**config.mk**
```make
export PLATFORM = asap7
export DESIGN_NAME = depatchifier_flat
export DESIGN_NICKNAME = d
export VERILOG_FILES = /design/src/rtl/depatchifier_if.sv /design/src/rtl/depatchifier.sv /design/src/flat_wrapper.sv
export SDC_FILE = /design/constraint.sdc
export NUM_CORES = 2
export LEC_CHECK = 0
export ABC_AREA = 1
export BUFFER_PORTS_ARGS = -buffer_cell BUFx4_ASAP7_75t_R
export CAP_MARGIN = 25
export CORE_ASPECT_RATIO = 1.1
export CORE_MARGIN = 2.5
export CORE_UTILIZATION = 58
export CORNER = TC
export DETAILED_ROUTE_END_ITERATION = 12
export PLACE_DENSITY = 0.83
export SLEW_MARGIN = 20
export SYNTH_ARGS = -nofsm -noshare
export SYNTH_HDL_FRONTEND = slang
export SYNTH_SLANG_ARGS = --single-unit
export TNS_END_PERCENT = 20
```
**constraint.sdc**
```tcl
# times in ps, capacitances in fF
create_clock -name clk -period 3030 [get_ports clk]
set_clock_uncertainty 20 [all_clocks]
set_input_delay 606 -clock clk [delete_from_list [all_inputs] [get_ports clk]]
set_output_delay 606 -clock clk [all_outputs]
set_load 1 [all_outputs]
```
**src/rtl/depatchifier_if.sv**
```systemverilog
// Handshake and data bundle between the patch producer, the depatchifier and
// the downstream consumer of the reassembled 2D patch.
interface depatchifier_if #(
    parameter int PIXEL_WIDTH       = 24,
    parameter int PATCH_SIZE        = 4,
    parameter int PATCH_VECTOR_SIZE = PATCH_SIZE * PATCH_SIZE
);
    logic                                                 in_valid;
    logic [PATCH_VECTOR_SIZE-1:0][PIXEL_WIDTH-1:0]        in_vector;
    logic                                                 in_taken;
    logic                                                 out_taken;
    logic [PATCH_SIZE-1:0][PATCH_SIZE-1:0][PIXEL_WIDTH-1:0] patch_out;
    logic                                                 out_valid;

    // Producer and consumer side: drives the vector and the consume strobe.
    modport master (
        output in_valid, in_vector, out_taken,
        input  in_taken, patch_out, out_valid
    );

    // Depatchifier side.
    modport slave (
        input  in_valid, in_vector, out_taken,
        output in_taken, patch_out, out_valid
    );
endinterface

```
**src/rtl/depatchifier.sv**
```systemverilog
// Reassembles a flattened row-major patch vector into a PATCH_SIZE x PATCH_SIZE
// patch, one pixel per cycle, and holds it under a valid/taken handshake.
//
//   state      | meaning
//   -----------+--------------------------------------------------------
//   IDLE       | waiting for in_valid; captures in_vector on that edge
//   PROCESSING | copies one pixel per edge into patch_out, index 0..N-1
//   DONE       | out_valid high, patch_out stable until out_taken
//   2'b11      | unreachable; recovers to IDLE on the next edge
module depatchifier #(
    parameter int CHANNEL_SIZE      = 8,
    parameter int NUM_CHANNELS      = 3,
    parameter int PIXEL_WIDTH       = CHANNEL_SIZE * NUM_CHANNELS,
    parameter int PATCH_SIZE        = 4,
    parameter int PATCH_VECTOR_SIZE = PATCH_SIZE * PATCH_SIZE
) (
    input  logic         clk,
    input  logic         reset,
    depatchifier_if.slave bus,
    output logic [1:0]   state
);
    localparam int IW = (PATCH_VECTOR_SIZE > 1) ? $clog2(PATCH_VECTOR_SIZE) : 1;
    localparam int RW = (PATCH_SIZE > 1) ? $clog2(PATCH_SIZE) : 1;

    typedef enum logic [1:0] {
        IDLE       = 2'b00,
        PROCESSING = 2'b01,
        DONE       = 2'b10,
        ILLEGAL    = 2'b11
    } state_t;

    state_t state_q, state_d;

    logic [PATCH_VECTOR_SIZE-1:0][PIXEL_WIDTH-1:0]          vec_q;
    logic [PATCH_SIZE-1:0][PATCH_SIZE-1:0][PIXEL_WIDTH-1:0] patch_q;
    logic [IW-1:0] idx_q;
    logic          in_taken_q;
    logic          out_valid_q;
    logic [RW-1:0] row, col;
    logic          last;

    // Row/column of the pixel being written; bit slices when PATCH_SIZE is 2^n.
    assign row  = RW'(idx_q / IW'(PATCH_SIZE));
    assign col  = RW'(idx_q % IW'(PATCH_SIZE));
    assign last = (idx_q == IW'(PATCH_VECTOR_SIZE - 1));

    assign bus.in_taken  = in_taken_q;
    assign bus.out_valid = out_valid_q;
    assign bus.patch_out = patch_q;
    assign state         = state_q;

    // State register.
    always_ff @(posedge clk or posedge reset) begin
        if (reset) state_q <= IDLE;
        else       state_q <= state_d;
    end

    // Next-state selection; out_taken only matters in DONE, in_valid only in IDLE.
    always_comb begin
        state_d = state_q;
        case (state_q)
            IDLE:       if (bus.in_valid)  state_d = PROCESSING;
            PROCESSING: if (last)          state_d = DONE;
            DONE:       if (bus.out_taken) state_d = IDLE;
            default:                       state_d = IDLE;
        endcase
    end

    // Capture, pixel-by-pixel reassembly and handshake flags.
    always_ff @(posedge clk or posedge reset) begin
        if (reset) begin
            vec_q       <= '0;
            patch_q     <= '0;
            idx_q       <= '0;
            in_taken_q  <= 1'b0;
            out_valid_q <= 1'b0;
        end else begin
            in_taken_q  <= (state_q == IDLE) && bus.in_valid;
            out_valid_q <= (state_d == DONE);
            case (state_q)
                IDLE: begin
                    if (bus.in_valid) begin
                        vec_q   <= bus.in_vector;
                        patch_q <= '0;
                        idx_q   <= '0;
                    end
                end
                PROCESSING: begin
                    patch_q[row][col] <= vec_q[idx_q];
                    idx_q             <= last ? '0 : idx_q + 1'b1;
                end
                DONE: begin
                    if (bus.out_taken) patch_q <= '0;
                end
                default: begin
                    patch_q <= '0;
                    idx_q   <= '0;
                end
            endcase
        end
    end
endmodule

```
**src/flat_wrapper.sv**
```systemverilog
// flat-port wrapper written by rule: the top's interface ports become plain ports
module depatchifier_flat 
#(
    parameter int CHANNEL_SIZE      = 8,
    parameter int NUM_CHANNELS      = 3,
    parameter int PIXEL_WIDTH       = CHANNEL_SIZE * NUM_CHANNELS,
    parameter int PATCH_SIZE        = 4,
    parameter int PATCH_VECTOR_SIZE = PATCH_SIZE * PATCH_SIZE
)
  (clk, reset, state, bus_in_valid, bus_in_vector, bus_out_taken, bus_in_taken, bus_patch_out, bus_out_valid);
  depatchifier_if #(.PIXEL_WIDTH(PIXEL_WIDTH), .PATCH_SIZE(PATCH_SIZE), .PATCH_VECTOR_SIZE(PATCH_VECTOR_SIZE)) bus_i ();
  input  logic clk;
  input  logic reset;
  output logic [1:0] state;
  input wire logic [$bits(bus_i.in_valid)-1:0] bus_in_valid;
  input wire logic [$bits(bus_i.in_vector)-1:0] bus_in_vector;
  input wire logic [$bits(bus_i.out_taken)-1:0] bus_out_taken;
  output wire logic [$bits(bus_i.in_taken)-1:0] bus_in_taken;
  output wire logic [$bits(bus_i.patch_out)-1:0] bus_patch_out;
  output wire logic [$bits(bus_i.out_valid)-1:0] bus_out_valid;
  assign bus_i.in_valid = bus_in_valid;
  assign bus_i.in_vector = bus_in_vector;
  assign bus_i.out_taken = bus_out_taken;
  assign bus_in_taken = bus_i.in_taken;
  assign bus_patch_out = bus_i.patch_out;
  assign bus_out_valid = bus_i.out_valid;
  depatchifier #(.CHANNEL_SIZE(CHANNEL_SIZE), .NUM_CHANNELS(NUM_CHANNELS), .PIXEL_WIDTH(PIXEL_WIDTH), .PATCH_SIZE(PATCH_SIZE), .PATCH_VECTOR_SIZE(PATCH_VECTOR_SIZE)) u_core (.clk(clk), .reset(reset), .bus(bus_i), .state(state));
endmodule
```
### Word-level counts from Yosys, hierarchy flattened

Cells that the tools add are included.

| word-level totals | value |
|---|---|
| register bits after elaboration | 776 |

| operators by class | value |
|---|---|
| add/sub/neg operators | 1 |
| magnitude comparators | 5 |
| equality and inequality tests | 6 |
| multiplexer cells | 17 |
| bitwise gates (word level) | 1 |
| reduce and logical (&&, ||, !) cells | 7 |

Operator list:

| kind | count |
|---|---|
| $pmux 384 s3 | 1 |
| $mux 384 | 2 |
| $bwmux 384 | 1 |
| $demux 96 s2 | 1 |
| $bmux 24 s4 | 1 |
| $mux 96 | 1 |
| $demux 24 s2 | 1 |
| $mux 24 | 2 |
| $pmux 4 s3 | 1 |
| $mux 4 | 2 |
| $lt 2x3->1 const B | 2 |
| $mux 2 | 3 |
| $pmux 2 s3 | 1 |
| $reduce_and 2->1 | 3 |
| $lt 4x5->1 const B | 1 |
| $add 4x1->4 const B | 1 |
| $eq 2x2->1 const B | 2 |
| $eq 4x4->1 const B | 1 |
| $ge 2x1->1 const B | 2 |
| $ne 2x2->1 const B | 2 |
| $logic_and 1x1->1 | 3 |
| $eq 2x1->1 const B | 1 |
| $logic_not 2->1 | 1 |
| $not 1->1 | 1 |

### Depth between registers and ports, before layout

| logic depth | value |
|---|---|
| depth after elaboration | 8 |
| gate-level depth with buffers | 10 |

### Least setup slack after synthesis

No wires, ideal clock.

| path | value |
|---|---|
| path kind | input to register |
| from | in bus_out_taken |
| to | reg u_core.patch_q (netlist bit u_core.bus.patch_out[368]) |
| setup time | 26.7 ps |
| arrival time | 786.1 ps |
| required time | 2983.3 ps |
| setup slack | 2197.2 ps |
| stages | 8 |
| buffers on the path | 3 |
| path through | OR3x1 OA21x2 BUFx12f BUFx12f NAND2x2 BUFx12f NAND2x2 OAI21x1 |

| between the ends | value |
|---|---|
| longest elaborated chain between the ends | 2 |

RTL lines:

| what | RTL line | text |
|---|---|---|
| start: declaration | flat_wrapper.sv:17 | `input wire logic [$bits(bus_i.out_taken)-1:0] bus_out_taken;` |
| $ne 2x2->1 (no line) | - |  |
| $reduce_and 2->1 (no line) | - |  |
| end signal: indexed assignment | depatchifier.sv:89 | `patch_q[row][col] <= vec_q[idx_q];` |
| end: declaration | depatchifier.sv:35 | `logic [PATCH_SIZE-1:0][PATCH_SIZE-1:0][PIXEL_WIDTH-1:0] patch_q;` |

No other way between the ends.
A chain may end at the register's enable or synchronous reset.

### Final worst setup path

| path | value |
|---|---|
| from | in bus_in_valid |
| to | reg u_core.vec_q[160] (netlist name) |

| between the ends | value |
|---|---|
| longest elaborated chain between the ends | 1 |

RTL lines:

| what | RTL line | text |
|---|---|---|
| start: declaration | flat_wrapper.sv:15 | `input wire logic [$bits(bus_i.in_valid)-1:0] bus_in_valid;` |
| $reduce_and 2->1 (no line) | - |  |
| end signal: assignment | depatchifier.sv:83 | `vec_q <= bus.in_vector;` |
| end: declaration | depatchifier.sv:34 | `logic [PATCH_VECTOR_SIZE-1:0][PIXEL_WIDTH-1:0] vec_q;` |

No other way between the ends.

==> impl_metrics.csv <==
group,metric,value,unit
setup_path,r2r_start,"u_core.idx_q[0]",
setup_path,worstSetupPathType,"input pin to flop",
global_route,grt_max_degree,167,
timing,relSlewSlack,-51.7,%
clock_network,cts_max_level,2,
timing,max_freq,926,MHz
floorplan,die_h,38.5,um
pwr,peakVddDrop,1.21,mV
setup_path,crit_slowest_cell,"BUFx3",
pwr,power.leakage,543,nW
clock_network,cts-root-buf,"BUFx8",
placement,place_congestion,0.593,
clock_network,cts.path.max_buffers,3,
clock_network,clk_latency,102,ps
setup_path,end_kind,"flop",
setup_path,cp_max_fo,159,
placement,hpwlAfterDp,12.4,mm
logic_synthesis,yosysTopAreaCell,"DFFASRHQNx1",
layout,area.sequential,294,sq um
outcome,violations,"slew limit",
clock_network,holdBufCountCts,0,
min_path,min_from,"u_core.bus.patch_out[187]",
timing,setup_viol,0,
global_route,grt_usage,13.7,%
layout,insertedDiodeCount,0,
layout,multi_input_area,240,sq um
logic_synthesis,synth_cells,4014,
placement,dp_cells,5649,
global_route,grt_pass1_vias,35539,
timing,rsz0062_at_grt,"false",
floorplan,core_area,1010,sq um
clock_network,cts_resized,0,
routing,vias,40344,
floorplan,ios,776,
logic_synthesis,synth_seq_area_share,49.6,%
setup_path,worst-endpoint-required,3097,ps
routing,wl_per_cell,2.82,um
layout,instances_no_fill,5742,
global_route,grt_pass1_wl,23.0,mm
placement,port_buffers,775,
routing,drtIter0Drc,1165,
routing,drc,0,
floorplan,dieArea,1370,sq um
clock_network,cts_setup_buffers,0,
routing,routed_via_density,7.03,
timing,slew_viol_final,181,
timing,hold_viol_final,0,
timing,fin_tns_setup,0,ps
clock_network,cts_buffers,42,
logic_synthesis,synthDistinctLibCells,26,
layout,final_cell_mix,"BUFx4 (775), DFFASRHQNx1 (775), TIEHIx1 (775), INVx1 (604), OAI21x1 (518)",
logic_synthesis,synth_area_per_cell,0.148,sq um
logic_synthesis,synth.top_cells.by_area,"DFFASRHQNx1 (50%), OAI21x1 (10%), NAND2x1 (6.4%)",
floorplan,row_count,123,
global_route,grt-ovfl-total,0,
outcome,status,"finished, violations left",
layout,nets,5789,
logic_synthesis,async_flop_share,100,%
layout,fillCellCount,4984,
pwr,power,0.00166,W
setup_path,crit_start,"bus_in_valid",
routing,wirelength,16.2,mm
floorplan,die_w,35.5,um
timing,tightest_slew,486,ps
logic_synthesis,synth-seq-cells,775,
setup_path,critical_path_arrival,1146,ps
floorplan,start_util,58.7,%
timing,fin_crit_sh,35.6,%
pwr,p_per_area,2320,nW/um^2
layout,syn_to_final_growth,20.5,%
routing,ant_nets,0,
setup_path,critical_path.top_delay_family,"buffers and inverters",
run,maxCapViolCount,0,
layout,drive_gt1_share,24.6,%
min_path,hold_path.class,"flop to flop",
setup_path,crit_chain,"BUFx4 > INVx1 > NOR2x2 > BUFx3 > BUFx10 > NOR2x1 > AO21x1",
logic_synthesis,synth_ff_type,"DFFASRHQNx1",
clock_network,clk_pin_slew,17,ps
logic_synthesis,synth.top_cell.area_share,49.6,%
setup_path,crit_buf_inv,4,
clock_network,clock-sinks,775,
routing,drt-pass1-iter-count,4,
logic_synthesis,ys_warn_count,1,
logic_synthesis,syn-cell-area,593,sq um
timing,fin_crit,1079,ps
setup_path,critPathMaxStageDelay,98,ps
setup_path,cp-start-kind,"input pin",
clock_network,tritoncts,"done",
## power breakdown
part           switching, W  internal (W)
clock              0.000108      0.000120
combinational      0.000575      0.000340
sequential        0.0000715      0.000445
total              0.000754      0.000905
## routing by layer
metal	wire length [um]	global-route usage, %
M2	4850	29.5
M6	2	0
M7	0	0
M3	7370	26.0
M5	901	4.47
M4	3070	8.07
## worst register-to-register path, stage by stage, from the launching register on
cell         delay (ps)
DFFASRHQNx1          61
BUFx6f               36
BUFx10               69
BUFx6f               93
OR2x2               195
AOI21x1              19
OAI21x1              22
NAND2x1              38
NOR2x2               52
OAI21x1              44
## synth_stat cells, types with 7 or more instances
library cell	n
NOR2x2	27
BUFx3	66
NAND2x1	436
INVx1	605
OR3x1	17
BUFx5	7
OAI21x1	518
NOR2x1	385
NAND2x2	212
BUFx4f	26
DFFASRHQNx1	775
BUFx2	95
BUFx12f	30
AO21x1	391
AOI21x1	192
BUFx6f	43
OR2x2	168
## state kept, by name, summed over array words and instances, names as in the netlist
name / flops
u_core.bus.patch_out: 384
u_core.vec_q: 384
u_core.idx_q: 4
u_core.bus.in_taken: 1
u_core.bus.out_valid: 1
u_core.state: 1
## worst paths after layout
kind,endpoint,slack [ps],cells past startpoint
setup / recovery,u_core.vec_q[160],1951,7
hold / removal,u_core.bus.patch_out[187],45,3
setup reg to reg,u_core.bus.patch_out[259],2354,9
hold reg to reg,u_core.bus.patch_out[187],45,3
max in group asynchronous,u_core.vec_q[122],2024,7
min in group asynchronous,u_core.vec_q[234],503,2
## kinds of logic after synthesis
group / Yosys count / synth area share [%]
simple gates: 1246 / 20.7
compound gates: 1105 / 19.8
flops: 775 / 49.6
other cells: 1 / 0.00738
buf+inv: 887 / 9.86
## layout make-up
| type | count | share of cell area [%] |
|---|---|---|
| Clock buffer | 65 | 2.41 |
| Clock inverter | 12 | 0.139 |
| Inverter | 617 | 3.85 |
| Multi-Input combinational cell | 2351 | 33.7 |
| Sequential cell | 775 | 41.1 |
| Tap cell | 308 | 1.26 |
| Tie cell | 775 | 4.75 |
| Timing Repair Buffer | 839 | 12.8 |
## through the flow
| step | instance area, sq um | util, % | hold slack, ps | worst slack, ps |
|---|---|---|---|---|
| 2_1_floorplan | 626 | - | 47.3 | 230 |
| 3_5_place_dp | 689 | 68.3 | 45.6 | 1978 |
| 3_3_place_gp | 689 | 68.2 | 45.0 | 1975 |
| 5_1_grt | 714 | 70.7 | 47.7 | 2042 |
| 4_1_cts | 707 | 70.1 | 45.0 | 2081 |
| 6_report | 714 | 70.7 | 44.5 | 1951 |
No activity file was read; power rests on OpenSTA's default activity.
